Note: the PDK is modified. The flow below ran on ASAP7 with modified .lib files, in which the cells' delays, pin capacitances and power were randomly rescaled. The results are therefore not those of the original ASAP7. The other PDK files (.lef, .gds, wire RC) are unchanged.

--- src/rtl/tmr_fault_monitor.sv ---
// Fault monitor for the triplicated counter: per-replica health FSMs, saturating
// error counts and an event FIFO. Define TMR_MON_TSTAMP_EN to add per-event cycle timestamps.
//
// state      | meaning
// -----------+-------------------------------------------------------------
// ST_OK      | replica agrees with the vote
// ST_SUSPECT | replica faulty for fewer than PERSIST_CYCLES enabled cycles
// ST_FAILED  | replica faulty PERSIST_CYCLES in a row; sticky until clr/reset
module tmr_fault_monitor #(
    parameter int WIDTH          = 128,
    parameter int FIFO_DEPTH     = 4,
    parameter int PERSIST_CYCLES = 8,
    parameter int CNT_W          = 8
) (
    input  logic                 clk,
    input  logic                 rst_n,
    input  logic                 enable,
    input  logic [2:0]           fault,
    input  logic [WIDTH-1:0]     voted_q,
    input  logic                 clr,
    output logic                 evt_valid,
    input  logic                 evt_ready,
    output logic [2:0]           evt_mask,
    output logic [WIDTH-1:0]     evt_value,
    output logic                 evt_uncorr,
    output logic [2:0]           replica_failed,
    output logic [3*CNT_W-1:0]   err_cnt,
    output logic                 uncorr_sticky,
    output logic                 ovf_sticky
`ifdef TMR_MON_TSTAMP_EN
    ,
    output logic [31:0]          evt_tstamp
`endif
);

    localparam int PTR_W = $clog2(FIFO_DEPTH);
    localparam logic [7:0]       PERSIST_LOAD = 8'(PERSIST_CYCLES - 1);
    localparam logic [CNT_W-1:0] ERR_MAX      = {CNT_W{1'b1}};
    localparam logic [PTR_W:0]   DEPTH_C      = (PTR_W + 1)'(FIFO_DEPTH);

    typedef enum logic [1:0] {
        ST_OK      = 2'd0,
        ST_SUSPECT = 2'd1,
        ST_FAILED  = 2'd2
    } rep_state_t;

    rep_state_t       state_r   [3];
    logic [7:0]       persist_r [3];
    logic [CNT_W-1:0] err_r     [3];

    logic [2:0]       fault_q;
    logic             evt_gen;
    logic             fifo_full;
    logic             push;
    logic             pop;

    logic [2:0]       mask_mem   [FIFO_DEPTH];
    logic [WIDTH-1:0] value_mem  [FIFO_DEPTH];
    logic             uncorr_mem [FIFO_DEPTH];
    logic [PTR_W-1:0] wr_ptr;
    logic [PTR_W-1:0] rd_ptr;
    logic [PTR_W:0]   count_r;

    // persist_r counts down the remaining faulty cycles before the replica fails
    always_ff @(posedge clk or negedge rst_n) begin
        if (!rst_n) begin
            for (int i = 0; i < 3; i++) begin
                state_r[i]   <= ST_OK;
                persist_r[i] <= '0;
                err_r[i]     <= '0;
            end
            replica_failed <= '0;
        end else if (clr) begin
            for (int i = 0; i < 3; i++) begin
                state_r[i]   <= ST_OK;
                persist_r[i] <= '0;
                err_r[i]     <= '0;
            end
            replica_failed <= '0;
        end else if (enable) begin
            for (int i = 0; i < 3; i++) begin
                if (fault[i] && (err_r[i] != ERR_MAX)) begin
                    err_r[i] <= err_r[i] + 1'b1;
                end
                case (state_r[i])
                    ST_OK: begin
                        if (fault[i]) begin
                            state_r[i]   <= ST_SUSPECT;
                            persist_r[i] <= PERSIST_LOAD;
                        end
                    end
                    ST_SUSPECT: begin
                        if (!fault[i]) begin
                            state_r[i]   <= ST_OK;
                            persist_r[i] <= '0;
                        end else if (persist_r[i] == 8'd1) begin
                            state_r[i]        <= ST_FAILED;
                            persist_r[i]      <= '0;
                            replica_failed[i] <= 1'b1;
                        end else begin
                            persist_r[i] <= persist_r[i] - 8'd1;
                        end
                    end
                    ST_FAILED: begin
                        state_r[i] <= ST_FAILED;
                    end
                    default: begin
                        state_r[i]   <= ST_OK;
                        persist_r[i] <= '0;
                    end
                endcase
            end
        end
    end

    for (genvar g = 0; g < 3; g++) begin : g_err
        assign err_cnt[g*CNT_W +: CNT_W] = err_r[g];
    end

    assign evt_gen   = enable && ((fault & ~fault_q) != 3'b000);
    assign fifo_full = (count_r == DEPTH_C);
    assign pop       = (count_r != '0) && evt_ready;
    // a pop on the same edge frees the slot the push needs
    assign push      = evt_gen && (!fifo_full || pop);

    always_ff @(posedge clk or negedge rst_n) begin
        if (!rst_n) begin
            fault_q <= '0;
            wr_ptr  <= '0;
            rd_ptr  <= '0;
            count_r <= '0;
            for (int j = 0; j < FIFO_DEPTH; j++) begin
                mask_mem[j]   <= '0;
                value_mem[j]  <= '0;
                uncorr_mem[j] <= 1'b0;
            end
        end else begin
            if (enable) begin
                fault_q <= fault;
            end
            if (push) begin
                mask_mem[wr_ptr]   <= fault;
                value_mem[wr_ptr]  <= voted_q;
                uncorr_mem[wr_ptr] <= (fault == 3'b111);
                wr_ptr             <= wr_ptr + 1'b1;
            end
            if (pop) begin
                rd_ptr <= rd_ptr + 1'b1;
            end
            case ({push, pop})
                2'b10:   count_r <= count_r + 1'b1;
                2'b01:   count_r <= count_r - 1'b1;
                default: count_r <= count_r;
            endcase
        end
    end

    always_ff @(posedge clk or negedge rst_n) begin
        if (!rst_n) begin
            uncorr_sticky <= 1'b0;
            ovf_sticky    <= 1'b0;
        end else if (clr) begin
            uncorr_sticky <= 1'b0;
            ovf_sticky    <= 1'b0;
        end else begin
            if (enable && (fault == 3'b111)) begin
                uncorr_sticky <= 1'b1;
            end
            if (evt_gen && fifo_full && !pop) begin
                ovf_sticky <= 1'b1;
            end
        end
    end

    assign evt_valid  = (count_r != '0);
    assign evt_mask   = mask_mem[rd_ptr];
    assign evt_value  = value_mem[rd_ptr];
    assign evt_uncorr = uncorr_mem[rd_ptr];

`ifdef TMR_MON_TSTAMP_EN
    logic [31:0] tstamp_r;
    logic [31:0] ts_mem [FIFO_DEPTH];

    always_ff @(posedge clk or negedge rst_n) begin
        if (!rst_n) begin
            tstamp_r <= '0;
            for (int j = 0; j < FIFO_DEPTH; j++) begin
                ts_mem[j] <= '0;
            end
        end else begin
            tstamp_r <= tstamp_r + 32'd1;
            if (push) begin
                ts_mem[wr_ptr] <= tstamp_r;
            end
        end
    end

    assign evt_tstamp = ts_mem[rd_ptr];
`endif

endmodule

--- config.mk ---
export PLATFORM = asap7
export DESIGN_NAME = tmr_fault_monitor
export DESIGN_NICKNAME = d
export VERILOG_FILES = /design/src/rtl/tmr_fault_monitor.sv
export SDC_FILE = /design/constraint.sdc
export NUM_CORES = 1
export LEC_CHECK = 0
export ABC_CLOCK_PERIOD_IN_PS = 540
export BC_NLDM_LIB_FILES = /design/modified/asap7sc7p5t_AO_RVT_FF_nldm_211120.lib /design/modified/asap7sc7p5t_INVBUF_RVT_FF_nldm_220122.lib /design/modified/asap7sc7p5t_OA_RVT_FF_nldm_211120.lib /design/modified/asap7sc7p5t_SIMPLE_RVT_FF_nldm_211120.lib /design/modified/asap7sc7p5t_SEQ_RVT_FF_nldm_220123.lib
export BUFFER_PORTS_ARGS = -buffer_cell BUFx3_ASAP7_75t_R
export CORE_ASPECT_RATIO = 0.5
export CORE_MARGIN = 1
export CORE_UTILIZATION = 35
export CORNER = BC
export DETAILED_ROUTE_END_ITERATION = 16
export SETUP_SLACK_MARGIN = 15.0
export SLEW_MARGIN = 20
export SYNTH_ARGS = -nofsm -noshare
export SYNTH_HDL_FRONTEND = slang
export SYNTH_SLANG_ARGS = --single-unit
--- constraint.sdc ---
# times in ps, capacitances in fF
create_clock -name clk -period 540 [get_ports clk]
set_input_delay 54 -clock clk [delete_from_list [all_inputs] [get_ports clk]]
set_output_delay 54 -clock clk [all_outputs]
set_load 5 [all_outputs]
--- asap7_excerpts/config.mk ---
# From asap7/config.mk (excerpt)
# The design's config.mk overrides what is set with ?=.
export DONT_USE_CELLS          = *x1p*_ASAP7* *xp*_ASAP7*
export DONT_USE_CELLS          += SDF* ICG*
export IO_PLACER_H             ?= M4
export IO_PLACER_V             ?= M5
export PLACE_DENSITY ?= 0.60
export MIN_ROUTING_LAYER       ?= M2
export MIN_CLK_ROUTING_LAYER   ?= M4
export MAX_ROUTING_LAYER       ?= M7
--- asap7_excerpts/tech.lef ---
# From asap7/lef/asap7_tech_1x_201209.lef (excerpt)
LAYER M2
  TYPE ROUTING ;
  DIRECTION HORIZONTAL ;
  WIDTH 0.018 ;
  PITCH 0.045 0.036 ;
END M2
LAYER M3
  TYPE ROUTING ;
  DIRECTION VERTICAL ;
  PITCH 0.036 ;
  WIDTH 0.018 ;
END M3
LAYER M4
  TYPE ROUTING ;
  DIRECTION HORIZONTAL ;
  PITCH 0.048 ;
  WIDTH 0.024 ;
END M4
LAYER M5
  TYPE ROUTING ;
  DIRECTION VERTICAL ;
  PITCH 0.048 ;
  WIDTH 0.024 ;
END M5
LAYER M6
  TYPE ROUTING ;
  DIRECTION HORIZONTAL ;
  PITCH 0.064 ;
  WIDTH 0.032 ;
END M6
LAYER M7
  TYPE ROUTING ;
  DIRECTION VERTICAL ;
  PITCH 0.064 ;
  WIDTH 0.032 ;
  TYPE ROUTING ;
  DIRECTION VERTICAL ;
END M7
# From asap7/lef/asap7sc7p5t_28_R_1x_220121a.lef (excerpt)
SITE asap7sc7p5t
  CLASS CORE ;
  SIZE 0.054 BY 0.270 ;
END asap7sc7p5t
--- asap7_excerpts/setRC.tcl ---
# From asap7/setRC.tcl (excerpt)
# kohm/um and fF/um, for estimates until the routed wires are extracted.
set_layer_rc -layer M2 -resistance 4.62311E-02 -capacitance 1.84542E-01
set_layer_rc -layer M3 -resistance 3.63251E-02 -capacitance 1.53955E-01
set_layer_rc -layer M4 -resistance 2.03083E-02 -capacitance 1.89434E-01
set_layer_rc -layer M5 -resistance 1.93005E-02 -capacitance 1.71593E-01
set_layer_rc -layer M6 -resistance 1.18619E-02 -capacitance 1.76146E-01
set_layer_rc -layer M7 -resistance 1.25311E-02 -capacitance 1.47030E-01
set_wire_rc -signal -resistance 3.23151E-02 -capacitance 1.73323E-01
set_wire_rc -clock -resistance 5.13971E-02 -capacitance 1.44549E-01
--- asap7_excerpts/modified/cells.lib ---
/* Modified .lib (not the original ASAP7 values) */
/* Excerpt of the modified library that the flow read. It holds, for a selection of cell families,
   the type with the most instances after synthesis of the first run. It also covers part of the
   worst setup path after synthesis of the first run. Some of that path's arcs have their delay
   table, with only the index points near the path's slews and loads. Where several tables fit an
   arc's edges, the slowest sets its delay; tables that set no delay on this path are left out.
   Further tables are examples, with their first few index points only. Units and nominal
   conditions, the same in each file, are given once. Other cells, attributes and tables are
   omitted. */
/* /design/modified/asap7sc7p5t_AO_RVT_FF_nldm_211120.lib (modified) */
library (asap7sc7p5t_AO_RVT_FF_nldm_211120) {
  delay_model : table_lookup;
  capacitive_load_unit (1,ff);
  leakage_power_unit : "1pW";
  time_unit : "1ps";
  voltage_unit : "1V";
  input_threshold_pct_fall : 50;
  input_threshold_pct_rise : 50;
  nom_voltage : 0.77;
  output_threshold_pct_fall : 50;
  output_threshold_pct_rise : 50;
  slew_lower_threshold_pct_fall : 10;
  slew_lower_threshold_pct_rise : 10;
  slew_upper_threshold_pct_fall : 90;
  slew_upper_threshold_pct_rise : 90;
  lu_table_template (delay_template_7x7_x1) {
    variable_1 : input_net_transition;
    variable_2 : total_output_net_capacitance;
  }
  power_lut_template (power_template_7x7_x1) {
    variable_1 : input_transition_time;
    variable_2 : total_output_net_capacitance;
  }
  cell (AO21x1_ASAP7_75t_R) {
    area : 0.08748;
    leakage_power () {
      value : 68.8927;
    }
    pin (Y) {
      direction : output;
      function : "(A1 * A2) + (B)";
      timing () {
        related_pin : "B";
        timing_sense : positive_unate;
        timing_type : combinational;
        when : "(!A1 * A2)";
        cell_fall (delay_template_7x7_x1) {
          index_1 ("10, 20, 40");
          index_2 ("2.88, 5.76, 11.52");
          values ( \
            "21.1839, 27.8355, 40.7053", \
            "23.2317, 29.8864, 42.7456", \
            "26.4839, 33.1905, 46.1292" \
          );
        }
      }
      internal_power () {
        related_pin : "B";
        when : "(!A1 * !A2)";
        rise_power (power_template_7x7_x1) {
          index_1 ("5, 10, 20");
          index_2 ("0.72, 1.44");
          values ( \
            "0.1283, 0.134336", \
            "0.122139, 0.127106", \
            "0.118532, 0.123035" \
          );
        }
      }
    }
    pin (A1) {
      direction : input;
      capacitance : 0.638608;
      rise_capacitance : 0.638608;
      fall_capacitance : 0.629945;
    }
    pin (A2) {
      direction : input;
      capacitance : 0.653198;
      rise_capacitance : 0.653198;
      fall_capacitance : 0.653021;
    }
    pin (B) {
      direction : input;
      capacitance : 0.653497;
      rise_capacitance : 0.645623;
      fall_capacitance : 0.653497;
    }
  }
}
/* /design/modified/asap7sc7p5t_INVBUF_RVT_FF_nldm_220122.lib (modified) */
library (asap7sc7p5t_INVBUF_RVT_FF_nldm_211120) {
  lu_table_template (delay_template_7x7_x1) {
    variable_1 : input_net_transition;
    variable_2 : total_output_net_capacitance;
  }
  cell (BUFx2_ASAP7_75t_R) {
    area : 0.0729;
    leakage_power () {
      value : 61.7548;
    }
    pin (Y) {
      direction : output;
      function : "A";
      timing () {
        related_pin : "A";
        timing_sense : positive_unate;
        timing_type : combinational;
        cell_rise (delay_template_7x7_x1) {
          index_1 ("10, 20");
          index_2 ("2.88, 5.76");
          values ( \
            "13.846, 17.252", \
            "16.1022, 19.4995" \
          );
        }
        cell_fall (delay_template_7x7_x1) {
          index_1 ("5, 10, 20");
          index_2 ("2.88, 5.76, 11.52");
          values ( \
            "12.9526, 16.1194, 21.8813", \
            "14.3134, 17.456, 23.2161", \
            "16.9149, 20.0597, 25.7848" \
          );
        }
      }
    }
    pin (A) {
      direction : input;
      capacitance : 0.507797;
      rise_capacitance : 0.507797;
      fall_capacitance : 0.507501;
    }
  }
  cell (INVx1_ASAP7_75t_R) {
    area : 0.04374;
    leakage_power () {
      value : 24.4622;
    }
    pin (Y) {
      direction : output;
      function : "!A";
      timing () {
        related_pin : "A";
        timing_sense : negative_unate;
        timing_type : combinational;
        cell_fall (delay_template_7x7_x1) {
          index_1 ("10, 20");
          index_2 ("2.88, 5.76, 11.52");
          values ( \
            "10.8012, 17.0759, 29.6929", \
            "13.641, 20.1867, 32.7136" \
          );
        }
      }
    }
    pin (A) {
      direction : input;
      capacitance : 0.60167;
      rise_capacitance : 0.601637;
      fall_capacitance : 0.60167;
    }
  }
}
/* /design/modified/asap7sc7p5t_OA_RVT_FF_nldm_211120.lib (modified) */
library (asap7sc7p5t_OA_RVT_FF_nldm_211120) {
  lu_table_template (delay_template_7x7_x1) {
    variable_1 : input_net_transition;
    variable_2 : total_output_net_capacitance;
  }
  cell (OA211x2_ASAP7_75t_R) {
    area : 0.11664;
    leakage_power () {
      value : 106.574;
    }
    pin (Y) {
      direction : output;
      function : "(A1 * B * C) + (A2 * B * C)";
      timing () {
        related_pin : "C";
        timing_sense : positive_unate;
        timing_type : combinational;
        when : "(A1 * A2 * B)";
        cell_fall (delay_template_7x7_x1) {
          index_1 ("10, 20");
          index_2 ("1.44, 2.88");
          values ( \
            "31.8244, 35.063", \
            "35.4659, 38.71" \
          );
        }
      }
    }
    pin (A1) {
      direction : input;
      capacitance : 0.616929;
      rise_capacitance : 0.611768;
      fall_capacitance : 0.616929;
    }
    pin (A2) {
      direction : input;
      capacitance : 0.650278;
      rise_capacitance : 0.649876;
      fall_capacitance : 0.650278;
    }
    pin (B) {
      direction : input;
      capacitance : 0.498199;
      rise_capacitance : 0.498199;
      fall_capacitance : 0.490532;
    }
    pin (C) {
      direction : input;
      capacitance : 0.509878;
      rise_capacitance : 0.509878;
      fall_capacitance : 0.500622;
    }
  }
}
/* /design/modified/asap7sc7p5t_SIMPLE_RVT_FF_nldm_211120.lib (modified) */
library (asap7sc7p5t_SIMPLE_RVT_FF_nldm_250407) {
  lu_table_template (delay_template_7x7) {
    variable_1 : input_net_transition;
    variable_2 : total_output_net_capacitance;
  }
  power_lut_template (power_template_7x7) {
    variable_1 : input_transition_time;
    variable_2 : total_output_net_capacitance;
  }
  cell (AND4x1_ASAP7_75t_R) {
    area : 0.10206;
    cell_leakage_power : 52.9386;
    leakage_power () {
      value : 52.9386;
    }
    pin (Y) {
      direction : output;
      function : "(A * B * C * D)";
      timing () {
        related_pin : "A";
        timing_sense : positive_unate;
        timing_type : combinational;
        cell_rise (delay_template_7x7) {
          index_1 ("5, 10, 20");
          index_2 ("0.72, 1.44, 2.88");
          values ( \
            "15.2274, 17.5357, 21.4104", \
            "16.1535, 18.4607, 22.3258", \
            "18.2265, 20.5232, 24.3766" \
          );
        }
      }
      internal_power () {
        related_pin : "D";
        rise_power (power_template_7x7) {
          index_1 ("5, 10, 20");
          index_2 ("0.72, 1.44");
          values ( \
            "0.480237, 0.489335", \
            "0.467895, 0.476818", \
            "0.4548, 0.462506" \
          );
        }
      }
    }
    pin (A) {
      direction : input;
      capacitance : 0.821987;
      rise_capacitance : 0.820485;
      fall_capacitance : 0.821987;
    }
    pin (B) {
      direction : input;
      capacitance : 0.767324;
      rise_capacitance : 0.767324;
      fall_capacitance : 0.754145;
    }
    pin (C) {
      direction : input;
      capacitance : 0.765139;
      rise_capacitance : 0.765139;
      fall_capacitance : 0.75079;
    }
    pin (D) {
      direction : input;
      capacitance : 0.78757;
      rise_capacitance : 0.78757;
      fall_capacitance : 0.77231;
    }
  }
  cell (NAND2x1_ASAP7_75t_R) {
    area : 0.08748;
    cell_leakage_power : 98.5808;
    leakage_power () {
      value : 98.5808;
    }
    pin (Y) {
      direction : output;
      function : "(!A) + (!B)";
      timing () {
        related_pin : "A";
        timing_sense : negative_unate;
        timing_type : combinational;
        cell_rise (delay_template_7x7) {
          index_1 ("5, 10");
          index_2 ("0.72, 1.44");
          values ( \
            "6.51415, 8.19605", \
            "7.89094, 9.58289" \
          );
        }
      }
    }
    pin (A) {
      direction : input;
      capacitance : 1.21925;
      rise_capacitance : 1.21925;
      fall_capacitance : 1.1812;
    }
    pin (B) {
      direction : input;
      capacitance : 1.22102;
      rise_capacitance : 1.2192;
      fall_capacitance : 1.22102;
    }
  }
  cell (NOR2x1_ASAP7_75t_R) {
    area : 0.08748;
    cell_leakage_power : 65.5982;
    leakage_power () {
      value : 65.5982;
    }
    pin (Y) {
      direction : output;
      function : "(!A * !B)";
      timing () {
        related_pin : "A";
        timing_sense : negative_unate;
        timing_type : combinational;
        cell_rise (delay_template_7x7) {
          index_1 ("5, 10");
          index_2 ("0.72, 1.44");
          values ( \
            "5.76612, 7.3715", \
            "6.80184, 8.45846" \
          );
        }
      }
    }
    pin (A) {
      direction : input;
      capacitance : 0.926024;
      rise_capacitance : 0.894838;
      fall_capacitance : 0.926024;
    }
    pin (B) {
      direction : input;
      capacitance : 0.938561;
      rise_capacitance : 0.938561;
      fall_capacitance : 0.936895;
    }
  }
  cell (OR4x1_ASAP7_75t_R) {
    area : 0.10206;
    cell_leakage_power : 63.5098;
    leakage_power () {
      value : 63.5098;
    }
    pin (Y) {
      direction : output;
      function : "(A) + (B) + (C) + (D)";
      timing () {
        related_pin : "A";
        timing_sense : positive_unate;
        timing_type : combinational;
        cell_rise (delay_template_7x7) {
          index_1 ("5, 10");
          index_2 ("0.72, 1.44, 2.88");
          values ( \
            "8.55874, 10.3259, 13.64", \
            "9.78163, 11.5509, 14.8747" \
          );
        }
      }
    }
    pin (A) {
      direction : input;
      capacitance : 0.801455;
      rise_capacitance : 0.801455;
      fall_capacitance : 0.799564;
    }
    pin (B) {
      direction : input;
      capacitance : 0.748647;
      rise_capacitance : 0.734616;
      fall_capacitance : 0.748647;
    }
    pin (C) {
      direction : input;
      capacitance : 0.747047;
      rise_capacitance : 0.731593;
      fall_capacitance : 0.747047;
    }
    pin (D) {
      direction : input;
      capacitance : 0.76914;
      rise_capacitance : 0.752337;
      fall_capacitance : 0.76914;
    }
  }
  cell (TIEHIx1_ASAP7_75t_R) {
    area : 0.04374;
    cell_leakage_power : 1.26268;
    leakage_power () {
      value : 1.26268;
    }
    pin (H) {
      direction : output;
      function : "1";
    }
  }
  cell (XNOR2x2_ASAP7_75t_R) {
    area : 0.16038;
    cell_leakage_power : 135.841;
    leakage_power () {
      value : 135.841;
    }
    pin (Y) {
      direction : output;
      function : "(A * B) + (!A * !B)";
      timing () {
        related_pin : "A";
        timing_sense : non_unate;
        timing_type : combinational;
        cell_rise (delay_template_7x7) {
          index_1 ("5, 10, 20");
          index_2 ("1.44, 2.88");
          values ( \
            "20.5279, 22.7727", \
            "21.6718, 23.9219", \
            "23.6738, 25.921" \
          );
        }
      }
    }
    pin (A) {
      direction : input;
      capacitance : 1.08224;
      rise_capacitance : 1.07583;
      fall_capacitance : 1.08224;
    }
    pin (B) {
      direction : input;
      capacitance : 1.01434;
      rise_capacitance : 1.01434;
      fall_capacitance : 0.918217;
    }
  }
}
/* /design/modified/asap7sc7p5t_SEQ_RVT_FF_nldm_220123.lib (modified) */
library (asap7sc7p5t_SEQ_RVT_FF_nldm_220123) {
  lu_table_template (delay_template_7x7) {
    variable_1 : input_net_transition;
    variable_2 : total_output_net_capacitance;
  }
  power_lut_template (passive_power_template_7x1) {
    variable_1 : input_transition_time;
  }
  cell (DFFASRHQNx1_ASAP7_75t_R) {
    area : 0.37908;
    leakage_power () {
      value : 257.406;
    }
    pin (QN) {
      direction : output;
      function : "IQN";
      timing () {
        related_pin : "CLK";
        timing_sense : non_unate;
        timing_type : rising_edge;
        cell_rise (delay_template_7x7) {
          index_1 ("5, 10");
          index_2 ("0.72, 1.44");
          values ( \
            "48.7659, 53.4281", \
            "50.7659, 55.4413" \
          );
        }
      }
    }
    pin (CLK) {
      direction : input;
      capacitance : 0.493089;
      rise_capacitance : 0.493089;
      fall_capacitance : 0.492899;
      internal_power () {
        when : "(!D * !RESETN * !SETN * !QN)";
        rise_power (passive_power_template_7x1) {
          index_1 ("5, 10");
          values ( \
            "0.38802, 0.382406" \
          );
        }
      }
    }
    pin (D) {
      direction : input;
      capacitance : 0.61096;
      rise_capacitance : 0.61096;
      fall_capacitance : 0.608101;
    }
    pin (RESETN) {
      direction : input;
      capacitance : 0.786851;
      rise_capacitance : 0.786851;
      fall_capacitance : 0.784297;
    }
    pin (SETN) {
      direction : input;
      capacitance : 1.14117;
      rise_capacitance : 1.13887;
      fall_capacitance : 1.14117;
    }
    ff (IQN,IQNN) {
      clear : "!SETN";
      clocked_on : "CLK";
      next_state : "!D";
      preset : "!RESETN";
    }
  }
}
# results with the modified .lib
## Word level (Yosys, flattened, before mapping)

Index checks and enable logic that the tools add are counted.

| word-level totals | value |
|---|---|
| logic and storage cells | 185 |
| output and inout port bits | 162 |
| input port bits | 136 |
| flip-flop bits (word level) | 597 |

| operators by class | value |
|---|---|
| add/subtract/negate cells | 10 |
| bitwise logic cells | 4 |
| equality and inequality tests | 25 |
| muxes and demuxes | 67 |
| reductions and logical operators | 46 |
| $lt $le $gt $ge | 3 |

Operators by type and width:

| cell | count |
|---|---|
| $bwmux W512 | 1 |
| $mux W128 | 3 |
| $bmux W128 S2 | 1 |
| $demux W128 S2 | 1 |
| $mux W24 | 4 |
| $mux W8 | 12 |
| $pmux W8 S3 | 3 |
| $reduce_bool A2 Y1 | 16 |
| $add A8 B1 Y8 const B | 3 |
| $eq A8 B1 Y1 const B | 3 |
| $ne A8 B8 Y1 const B | 3 |
| $sub A8 B1 Y8 const B | 3 |
| $mux W2 | 9 |
| $pmux W2 S3 | 3 |
| $reduce_and A3 Y1 | 6 |
| $mux W1 | 16 |
| $mux W3 | 5 |
| $bwmux W12 | 1 |
| $mux W6 | 2 |
| $ne A4 B4 Y1 const B | 3 |
| $reduce_and A4 Y1 | 3 |
| $logic_and A1 B1 Y1 | 10 |
| $ne A3 B3 Y1 const B | 3 |
| $eq A2 B1 Y1 const B | 4 |
| other kinds (22) | 37 |

## Longest topological paths before layout

Gate-level depths: netlist of the first run.

| logic depth | value |
|---|---|
| depth after elaboration | 8 |
| mapped depth | 9 |
| mapped depth without buffers | 4 |

## Worst setup path before layout of the first run

No wires, ideal clock.

| timing | value |
|---|---|
| path kind | register -> output |
| from | register rd_ptr[1] |
| to | output port evt_value[100] |
| path buffers | 3 |
| cell stages (with the launch flop) | 7 |
| arrival time | 167.8 ps |
| slack | 318.2 ps |
| path through | DFFASRHQNx1 -> BUFx2 -> INVx1 -> BUFx2 -> BUFx2 -> OA211x2 -> AO21x1 |

| between the ends | value |
|---|---|
| cells in the longest elaborated chain, start to end | 4 |

RTL lines:

| what | line | RTL |
|---|---|---|
| start: declaration | 61 | `logic [PTR_W-1:0] rd_ptr;` |
| start signal: assignment | 148 | `rd_ptr <= rd_ptr + 1'b1;` |
| $not A2 Y3 (not written as such) | 177 | `assign evt_value = value_mem[rd_ptr];` |
| $bmux W128 S2 | 177 |  |
| $mux W128 (not written as such) (2 in a row) | 177 |  |
| end: declaration | 24 | `output logic [WIDTH-1:0] evt_value,` |

Every way passes these cells. The select of a mux whose other input is x is not followed.

## Worst setup path after layout of the first run

| timing | value |
|---|---|
| from | register rd_ptr[0] |
| to | output port evt_value[13] |

The elaborated chain is that of the path after synthesis.

## Use of the excerpt's cells after synthesis of the first run

Cells by type:

| library cell | count | total area (um^2) |
|---|---|---|
| AO21x1 | 809 | 70.771 |
| DFFASRHQNx1 | 597 | 226.311 |
| INVx1 | 587 | 25.675 |
| AND4x1 | 541 | 55.214 |
| BUFx2 | 229 | 16.694 |
| NOR2x1 | 149 | 13.035 |
| NAND2x1 | 146 | 12.772 |
| OA211x2 | 144 | 16.796 |
| OR4x1 | 16 | 1.633 |
| XNOR2x2 | 13 | 2.085 |
| TIEHIx1 | 1 | 0.044 |
| types not in the excerpt (29) | 293 | 30.793 |
| all cells | 3,525 | 471.823 |

## Worst setup path after synthesis of the first run, arc by arc

No wires, ideal clock.

| start of the path | value |
|---|---|
| path kind | register -> output |
| clock arrival at the launching flip-flop | 0.0 ps |

Arcs:

| library cell | timing arc | edge in and out | slew at the input (ps) | output load (fF) | cell delay (ps) | output arrival (ps) |
|---|---|---|---|---|---|---|
| DFFASRHQNx1 | CLK to QN | rise to rise | 0.0 | 0.51 | 45.4 | 45.4 |
| BUFx2 | A to Y | rise to rise | 15.8 | 3.65 | 16.1 | 61.5 |
| INVx1 | A to Y | rise to fall | 11.7 | 3.55 | 12.7 | 74.2 |
| BUFx2 | A to Y | fall to fall | 18.6 | 5.05 | 18.9 | 93.1 |
| BUFx2 | A to Y | fall to fall | 13.1 | 5.01 | 17.4 | 110.6 |
| OA211x2 | C to Y | fall to fall | 12.9 | 0.65 | 31.1 | 141.7 |
| AO21x1 | B to Y | fall to fall | 10.3 | 5.00 | 26.1 | 167.8 |

| at the end point | value |
|---|---|
| arrival time | 167.8 ps |
| data required time | 486.0 ps |
| slack | 318.2 ps |

# results with the modified .lib
==> summary.log, run 1 <==
INFO  power          power_per_standard_cell_area=20700nW/um^2
INFO  logic_synthesis synth-seq-area-share=48.0%
INFO  logic_synthesis async_reset_ff_share=100%
INFO  final_layout   layout-drive-gt1-share=15.7%
INFO  global_route   track_usage=9.23%
INFO  sta            rsz0062_at_grt=false
INFO  logic_synthesis synthFlopType=DFFASRHQNx1
INFO  final_layout   number_of_fill_cells_in_the_layout=6545
INFO  floorplan      std_cell_rows=95
INFO  global_route   first_global_vias=32600
INFO  routing        antenna_left=0
INFO  clock_tree     clk_latency=54ps
INFO  sta            finalSetupViolations=0
INFO  clock_tree     numCtsBuffers=35
INFO  power          power.ir.vdd_worst=7800uV
INFO  final_layout   antenna_cells=0
INFO  sta            timing_worst_slew_pin_value=248ps
INFO  floorplan      ios=298
INFO  clock_tree     clock_tree.htree_level_count=2
INFO  routing        firstDrtPassIters=4
INFO  clock_tree     tritoncts=built
INFO  routing        drcViolationCount=0
INFO  routing        drt_iter0_drc=953
INFO  sta            fin_crit=386ps
INFO  sta            timing.fmax=2590MHz
INFO  critical_path  largest_fanout_of_any_net_on_the_critical_path=73
INFO  clock_tree     post_cts.repair.setup_buffers=0
INFO  place          gp_routability_congestion=0.553
INFO  critical_path  worst_path_largest_cell_delay=108ps
INFO  routing        wirelength=12000um
INFO  logic_synthesis synth_most_common_cell=AO21x1
INFO  floorplan      floorplan.initialDensity=35.4%
INFO  place          placement.io_buffers=297
INFO  logic_synthesis mean_cell_area_of_the_mapped_netlist=0.134um^2
INFO  final_layout   finalNetCount=4317
INFO  critical_path  timing.critical_path.arrival=332ps
INFO  sta            report.final.hold_viol_count=0
INFO  global_route   grt_overflow_total=0
INFO  sta            worst_clock_skew=4.88ps
INFO  routing        post_drt_wl_per_cell=2.68um
INFO  sta            final_max_slew_viol_count=0
INFO  logic_synthesis synth_top_cells_by_count=AO21x1, DFFASRHQNx1, INVx1, AND4x1, BUFx2
INFO  floorplan      chip_height=28.0um
INFO  power          fin_total_pwr=11000uW
INFO  routing        num_vias=36000
INFO  logic_synthesis post_synth_main_area_contributors=DFFASRHQNx1, AO21x1, AND4x1, INVx1, OA211x2
INFO  worst_hold_path worstHoldPathType=input port to flop
INFO  global_route   first_pass_grt_wire_length=18200um
INFO  critical_path  critical_path.cell_chain=BUFx6f -> OA211x2 -> AO21x1 -> BUFx3
INFO  sta            max_slew_margin=22.5%
INFO  run            timing.max_cap.violations=0
INFO  clock_tree     clock_tree.root_cell=BUFx16f
INFO  sta            finalCritPeriodShare=71.4%
INFO  critical_path  cp_slowest_cell=DFFASRHQNx1
INFO  logic_synthesis postSynthRegisterBits=597
INFO  logic_synthesis synth_top_area_share=48.0%
INFO  final_layout   area.sequential=226um^2
INFO  clock_tree     clock_tree.buffer_depth=3
INFO  floorplan      die_width=53.9um
INFO  critical_path  critPathLaunchType=flop
INFO  logic_synthesis synthCells=3525
INFO  critical_path  critPathCaptureType=output pin
INFO  sta            timing.setup.tns=0ps
INFO  outcome        status=finished clean
INFO  floorplan      dieArea=1510um^2
INFO  logic_synthesis ys.warnings.count=1
INFO  critical_path  criticalPathCategory=flop to output pin
INFO  clock_tree     clk_transition_reported_paths=22ps
INFO  power          total_leakage_power=0.247uW
INFO  global_route   pin_count_of_the_biggest_net_entering_global_routing=138
INFO  critical_path  timing.critical_path.required=486ps
INFO  logic_synthesis synth_cell_type_count=40
INFO  final_layout   areaGrowthSynthToFinish=12.7%
INFO  routing        vias_per_cell=8.01
INFO  logic_synthesis synthDominantAreaCellType=DFFASRHQNx1
INFO  logic_synthesis syn_area=472um^2
INFO  place          place_hpwl=7000um
INFO  clock_tree     clkSinkCount=597
INFO  floorplan      core_area=1330um^2
INFO  final_layout   multi_input_comb_area=192um^2
metal layers:
layer	GRT usage (%)	up-vias	wire length, um
M1	-	12800	-
M2	22.1	20400	4490
M3	19.2	2349	5970
M4	1.56	397	1070
M5	2.26	0	493
M6	0	0	0
M7	0	-	0
logic make-up after synthesis:
kind of cell	Yosys count	synth area share [%]
and+or+nand+nor	944	19.5
AOI/OAI and AO/OA	1034	20.7
xor gates and xnor gates	14	0.476
other	1	0.00927
DFF	597	48.0
buffers and inverters	935	11.4
path summary, 6_finish.rpt:
path / startpoint / end / slack, ps / depth (start not counted)
max: rd_ptr[0] / evt_value[13] / 154 / 4
min: voted_q[108] / value_mem[364] / 7 / 3
max reg2reg: count_r[0] / value_mem[168] / 178 / 5
min reg2reg: uncorr_mem[3] / uncorr_mem[3] / 49 / 1
max in group asynchronous: rst_n / value_mem[208] / 354 / 5
min in group asynchronous: rst_n / persist_r[22] / 16 / 3
worst max-delay path, delay by kind of cell (launching register included):
family / cells / cell delay (ps)
flip-flops: 1 / 108
AO/OA/AOI/OAI: 2 / 69
buffers and inverters: 2 / 47
flip-flops by register name, summed over array words and instances, names as in the netlist, 3 cells and up:
signal          flops
uncorr_mem          4
err_cnt            24
fault_q             3
mask_mem           12
value_mem         512
state_r             6
persist_r          24
count_r             3
replica_failed      3
timing repair:
action                                 CTS  global route
gates resized for setup                  0             0
endpoints found under the hold margin   24             0
hold buffers                             3             0
metrics by stage:
stage / instances / utilization, % / setup slack [ps] / cell area [um^2] / hold slack, ps
3_5_place_dp: 4425 / 38.5 / 183 / 512 / 49.4
5_1_grt: 4491 / 39.9 / 147 / 532 / 7.15
4_1_cts: 4488 / 39.9 / 160 / 531 / 2.62
2_1_floorplan: 4121 / - / 318 / 498 / 31.7
3_3_place_gp: 4425 / 38.5 / 185 / 512 / 48.9
6_report: 4491 / 39.9 / 154 / 532 / 7.45
placed cells by master (no fill, tap or decap), types with 7 or more instances in the layout:
cell and count:
BUFx3 339, INVx1 586, DFFASRHQNx1 597, OR3x1 12
BUFx6f 22, BUFx2 7, AND3x1 26, OR4x1 15
AOI21x1 22, XNOR2x2 13, INVx3 11, BUFx16f 8
OAI21x1 12, OA211x2 144, AO21x1 809, NAND2x1 146
AND2x2 32, TIEHIx1 597, AND4x1 541, NOR2x1 147
OA21x2 18, BUFx24 33
layout make-up:
| type | count | area share [%] |
|---|---|---|
| Sequential cell | 597 | 42.6 |
| Timing Repair Buffer | 369 | 6.53 |
| Inverter | 589 | 4.86 |
| Clock buffer | 45 | 3.08 |
| Multi-Input combinational cell | 1992 | 36.2 |
| Tie cell | 597 | 4.91 |
| Clock inverter | 15 | 0.299 |
| Tap cell | 287 | 1.57 |
power by group:
group	internal [uW]	total [uW]	switching, uW
combinational	2770	5530	2770
clock	1540	2160	621
sequential	2950	3330	377
total	7250	11000	3770
(Power assumes the default switching activity.)
==> inputs of run 2 (changes only) <==
--- a/config.mk
+++ b/config.mk
@@ -5,7 +5,7 @@
 export SDC_FILE = /design/constraint.sdc
 export NUM_CORES = 1
 export LEC_CHECK = 0
-export ABC_CLOCK_PERIOD_IN_PS = 540
+export ABC_CLOCK_PERIOD_IN_PS = 315
 export BC_NLDM_LIB_FILES = /design/modified/asap7sc7p5t_AO_RVT_FF_nldm_211120.lib /design/modified/asap7sc7p5t_INVBUF_RVT_FF_nldm_220122.lib /design/modified/asap7sc7p5t_OA_RVT_FF_nldm_211120.lib /design/modified/asap7sc7p5t_SIMPLE_RVT_FF_nldm_211120.lib /design/modified/asap7sc7p5t_SEQ_RVT_FF_nldm_220123.lib
 export BUFFER_PORTS_ARGS = -buffer_cell BUFx3_ASAP7_75t_R
 export CORE_ASPECT_RATIO = 0.5
==> constraint.sdc (replaced) <==
# times in ps, capacitances in fF
create_clock -name clk -period 315 [get_ports clk]
set_input_delay 31.5 -clock clk [delete_from_list [all_inputs] [get_ports clk]]
set_output_delay 31.5 -clock clk [all_outputs]
set_load 5 [all_outputs]
# results with the modified .lib
==> run 2 against run 1 <==
Sequential cell count is the same. Non-clock buffer count grew 329. Register-to-register slack lost 160 ps. Clock power grew 75%. Clock skew grew 0.63 ps. First-iteration DRC count grew 3.7%. Cell area grew 5.0%.
==> summary.log, run 2 (same netlist as run 1, synthesis figures left out) <==
INFO  outcome        status=finished clean
INFO  routing        drt_iter0_drc=988
INFO  clock_tree     clock_tree.htree_level_count=2
INFO  clock_tree     clk_transition_reported_paths=18ps
INFO  power          power.ir.vdd_worst=10900uV
INFO  floorplan      chip_height=28.0um
INFO  clock_tree     clk_latency=53ps
INFO  final_layout   commonest_cells_after_routing_fill_and_taps_aside=AO21x1, DFFASRHQNx1, TIEHIx1
INFO  clock_tree     clock_tree.buffer_depth=3
INFO  sta            final_max_slew_viol_count=0
INFO  worst_hold_path worstHoldPathType=input port to flop
INFO  critical_path  largest_fanout_of_any_net_on_the_critical_path=64
INFO  routing        post_drt_wl_per_cell=2.62um
INFO  global_route   track_usage=9.68%
INFO  final_layout   post-route-cell-area=558um^2
INFO  critical_path  worstRegToRegCells=6
INFO  routing        num_vias=38000
INFO  floorplan      ios=298
INFO  sta            timing.fmax=3360MHz
INFO  sta            finalSetupViolations=0
INFO  place          gp_routability_congestion=0.551
INFO  floorplan      core_area=1330um^2
INFO  sta            rsz0062_at_grt=true
INFO  global_route   first_pass_grt_wire_length=19000um
INFO  routing        vias_per_cell=7.88
INFO  run            timing.max_cap.violations=0
INFO  final_layout   most_frequent_standard_cell_in_the_layout_excluding_fill_and_tap_cells=AO21x1
INFO  critical_path  criticalPathCategory=flop to flop
INFO  floorplan      dieArea=1510um^2
INFO  routing        antenna_left=0
INFO  critical_path  critPathCaptureType=flop
INFO  global_route   pin_count_of_the_biggest_net_entering_global_routing=87
INFO  sta            timing_worst_slew_pin_value=205ps
INFO  global_route   grt_overflow_total=0
INFO  critical_path  timing.critical_path.required=351ps
INFO  final_layout   layout-drive-gt1-share=21.9%
INFO  clock_tree     clock_tree.root_cell=BUFx16f
INFO  clock_tree     tritoncts=built
INFO  final_layout   antenna_cells=0
INFO  sta            worst_clock_skew=5.51ps
INFO  clock_tree     clkSinkCount=597
INFO  routing        drcViolationCount=0
INFO  final_layout   max_flop_register=value_mem
INFO  clock_tree     numCtsBuffers=34
INFO  power          power_per_standard_cell_area=34800nW/um^2
INFO  place          placement.io_buffers=297
INFO  final_layout   largest_reg_flops=512
INFO  floorplan      die_width=53.9um
INFO  routing        firstDrtPassIters=5
INFO  place          postPlaceCellArea=518um^2
INFO  final_layout   finalNetCount=4645
INFO  sta            report.final.hold_viol_count=0
INFO  power          total_leakage_power=0.260uW
INFO  place          place_hpwl=7620um
INFO  sta            max_slew_margin=35.8%
INFO  floorplan      std_cell_rows=95
INFO  critical_path  critPathLaunchType=flop
INFO  sta            fin_crit=298ps
INFO  sta            hold-worst-slack=7.99ps
INFO  sta            finalCritPeriodShare=94.6%
INFO  final_layout   finish.utilization=41.9%
INFO  routing        wirelength=12600um
INFO  final_layout   areaGrowthSynthToFinish=18.3%
INFO  global_route   first_global_vias=34100
INFO  critical_path  timing.critical_path.arrival=334ps
INFO  floorplan      floorplan.initialDensity=35.4%
INFO  worst_hold_path worst_hold_path.num_cells=5
INFO  sta            timing.setup.tns=0ps
==> run 2: changes by cell type in the layout (fill, tap and decap cells not counted), moves of 3 or more <==
| cell | before | now |
|---|---|---|
| NAND2x1 | 146 | 143 |
| BUFx6f | 22 | 39 |
| BUFx2 | 7 | 276 |
| INVx3 | 11 | 8 |
| BUFx3 | 339 | 372 |
| BUFx4f | 4 | 9 |
| BUFx10 | 1 | 4 |
| NAND2x2 | 0 | 3 |
==> run 2: worst paths after layout <==
check	startpoint	slack (ps)	endpoint
setup / recovery	count_r[0]	17	value_mem[81]
hold / removal	voted_q[16]	8	value_mem[400]
setup reg to reg	count_r[0]	17	value_mem[81]
hold reg to reg	uncorr_mem[3]	49	uncorr_mem[3]
max in group asynchronous	rst_n	193	value_mem[85]
min in group asynchronous	rst_n	24	value_mem[114]
==> run 2: power breakdown <==
part	total [uW]	switching, uW	internal [uW]
logic	9930	4880	5060
registers	5690	639	5050
clock network	3780	1060	2720
==> run 2: layer usage <==
layer  vias to the layer above  global-route usage [%]  routed length, um
M1                       13400                       -                  -
M2                       21600                    23.6               4750
M3                        2599                    20.0               6300
M4                         356                    1.60               1180
M5                           2                    2.00                404
M6                           0                       0                  0
M7                           -                       0                  0
==> run 2: per-stage QoR <==
step	worst slack [ps]	total power [uW]	cells
floorplan	108	13200	4121
finish	17.1	19400	4821
global placement	62.0	15300	4478
CTS	16.7	19300	4810
detailed placement	57.3	15400	4478
global route	13.2	19900	4821
==> run 2: cell type report <==
class	count	area, um^2
multi-input combinational	1992	192
inverter	589	25.9
clock inverter	13	1.17
sequential	597	226
timing repair buffer	698	61.0
clock buffer	48	17.0
fill	6800	773
tie	597	26.1
tap	287	8.37
==> run 2: critical path: stages (launching register included) <==
cell and delay, ps:
DFFASRHQNx1 84, INVx4 15, OR4x2 28, BUFx6f 20, BUFx6f 19, AND4x1 33
AO21x1 12
==> run 2: timing repair <==
item,CTS,global route
setup buffers,0,8
resized for setup,8,26
hold buffers,271,0
endpoints found under the setup margin,76,71
pin swaps,0,6
hold endpoints to repair,647,0
cloned,0,3
==> inputs of run 3 (changes only) <==
--- a/config.mk
+++ b/config.mk
@@ -13,6 +13,8 @@
 export CORE_UTILIZATION = 35
 export CORNER = BC
 export DETAILED_ROUTE_END_ITERATION = 16
+export HOLD_SLACK_MARGIN = 8.0
+export MAX_ROUTING_LAYER = M5
 export SETUP_SLACK_MARGIN = 15.0
 export SLEW_MARGIN = 20
 export SYNTH_ARGS = -nofsm -noshare
# results with the modified .lib
==> run 3 against run 2 <==
Cell count rose by 5.5%. Sequential power barely moved. Worst hold slack improved by 5.6 ps.
==> summary.log, run 3 (same netlist as run 1, synthesis figures left out) <==
INFO  place          dpl_worst_slack=53.4ps
INFO  worst_hold_path worstHoldPathType=input port to asynchronous set/reset pin
INFO  final_layout   max_flop_register=value_mem
INFO  outcome        status=finished clean
INFO  final_layout   commonest_cells_after_routing_fill_and_taps_aside=AO21x1, DFFASRHQNx1, TIEHIx1
INFO  sta            finalSetupViolations=0
INFO  clock_tree     numCtsBuffers=34
INFO  sta            timing.setup.tns=0ps
INFO  final_layout   finish.utilization=43.4%
INFO  critical_path  critical_path.cell_chain=BUFx6f -> BUFx6f -> OA211x2 -> AO21x1 -> BUFx3
INFO  sta            fin_crit=299ps
INFO  routing        num_vias=38800
INFO  floorplan      std_cell_rows=95
INFO  global_route   pin_count_of_the_biggest_net_entering_global_routing=110
INFO  power          power.ir.vdd_worst=11400uV
INFO  critical_path  worst_path_largest_cell_delay=58ps
INFO  critical_path  timing.critical_path.required=284ps
INFO  sta            report.final.hold_viol_count=0
INFO  sta            finalCritPeriodShare=95.1%
INFO  floorplan      die_width=53.9um
INFO  floorplan      dieArea=1510um^2
INFO  clock_tree     clk_latency=53ps
INFO  clock_tree     clk_transition_reported_paths=12ps
INFO  critical_path  critPathCaptureType=output pin
INFO  critical_path  critPathLaunchType=flop
INFO  final_layout   number_of_fill_cells_in_the_layout=6708
INFO  clock_tree     clock_tree.htree_level_count=2
INFO  clock_tree     clock_tree.root_cell=BUFx16f
INFO  critical_path  largest_fanout_of_any_net_on_the_critical_path=56
INFO  global_route   grt_overflow_total=0
INFO  routing        wirelength=12700um
INFO  sta            timing_worst_slew_pin_value=252ps
INFO  sta            rsz0062_at_grt=false
INFO  floorplan      core_area=1330um^2
INFO  sta            timing.final.ws_setup=15.5ps
INFO  final_layout   most_frequent_standard_cell_in_the_layout_excluding_fill_and_tap_cells=AO21x1
INFO  final_layout   areaGrowthSynthToFinish=22.5%
INFO  critical_path  minimum_setup_slack_among_reg_to_reg_paths=25ps
INFO  critical_path  cp_slowest_cell=DFFASRHQNx1
INFO  critical_path  top_cell_by_count_worst_path=BUFx6f
INFO  global_route   first_global_vias=35600
INFO  floorplan      ios=298
INFO  sta            max_slew_margin=21.2%
INFO  final_layout   largest_reg_flops=512
INFO  routing        antenna_left=0
INFO  global_route   track_usage=12.8%
INFO  clock_tree     clkSinkCount=597
INFO  clock_tree     clock_tree.buffer_depth=3
INFO  critical_path  worstRegToRegCells=6
INFO  place          place_hpwl=7700um
INFO  routing        drcViolationCount=0
INFO  place          gp_routability_congestion=0.596
INFO  sta            worst_clock_skew=4.98ps
INFO  routing        post_drt_wl_per_cell=2.49um
INFO  sta            final_max_slew_viol_count=0
INFO  routing        firstDrtPassIters=4
INFO  place          placement.io_buffers=297
INFO  floorplan      floorplan.initialDensity=35.4%
INFO  critical_path  criticalPathCategory=flop to output pin
INFO  final_layout   layout-drive-gt1-share=26.2%
INFO  final_layout   antenna_cells=0
INFO  run            timing.max_cap.violations=0
INFO  sta            timing.fmax=3340MHz
INFO  routing        vias_per_cell=7.63
INFO  routing        drt_iter0_drc=955
INFO  power          power_per_standard_cell_area=34100nW/um^2
INFO  floorplan      chip_height=28.0um
INFO  critical_path  timing.critical_path.arrival=268ps
INFO  critical_path  regToRegEndpoint=value_mem[324]
INFO  final_layout   finalNetCount=4911
INFO  sta            hold-worst-slack=13.6ps
INFO  global_route   first_pass_grt_wire_length=19500um
INFO  power          total_leakage_power=0.271uW
INFO  critical_path  r2r-start=count_r[1]
INFO  clock_tree     tritoncts=built
-- run 3: worst max-delay path, delay by kind of cell (launching register included) --
| family | cells | cell delay [ps] |
|---|---|---|
| buffers and inverters | 3 | 57 |
| AO/OA/AOI/OAI | 2 | 64 |
| flip-flops | 1 | 58 |
-- run 3: power by group --
part / internal, uW / leakage (uW) / switching [uW] / total, uW
Combinational: 5070 / 0.167 / 4880 / 9950
Clock: 3020 / 0.0143 / 1060 / 4070
Sequential: 5060 / 0.0902 / 633 / 5690
Total: 13100 / 0.271 / 6560 / 19700
-- run 3: layout make-up --
type	instances	area (um^2)	area share, %
sequential	597	226	39.2
multi-input combinational	1992	192	33.3
timing repair buffer	964	79.3	13.7
tie	597	26.1	4.52
inverter	589	25.9	4.47
clock buffer	49	18.7	3.24
tap	287	8.37	1.45
clock inverter	12	0.977	0.169
-- run 3: layer usage --
| layer | routed length [um] | vias up | global-route usage, % |
|---|---|---|---|
| M7 | 0 | - | - |
| M3 | 6360 | 2612 | 20.7 |
| M1 | - | 14000 | - |
| M6 | 0 | 0 | - |
| M5 | 404 | 0 | 1.85 |
| M2 | 4780 | 21900 | 23.7 |
| M4 | 1150 | 391 | 1.61 |
-- run 3: metrics by stage --
step / power (uW) / instance area, um^2 / instances
floorplan: 13200 / 498 / 4121
global placement: 15300 / 518 / 4485
detailed placement: 15400 / 518 / 4485
CTS: 19700 / 577 / 5077
global route: 20200 / 578 / 5087
finish: 19700 / 578 / 5087
-- run 3: how the worst max path moves through the flow --
stage	slack (ps)	to	cells past startpoint	startpoint
2_1_floorplan	108	value_mem[447]	8	count_r[1]
3_3_place_gp	55	ovf_sticky	6	count_r[0]
3_5_place_dp	53	value_mem[311]	5	count_r[0]
4_1_cts	17	evt_value[22]	6	rd_ptr[0]
5_1_grt	16	evt_value[72]	4	rd_ptr[1]
6_report	16	evt_value[14]	5	rd_ptr[0]
-- run 3: what timing repair did --
item / 4_1_cts / 5_1_grt
hold endpoints to repair: 636 / 0
setup buffers: 0 / 10
setup endpoints to repair: 0 / 56
hold buffers: 531 / 0
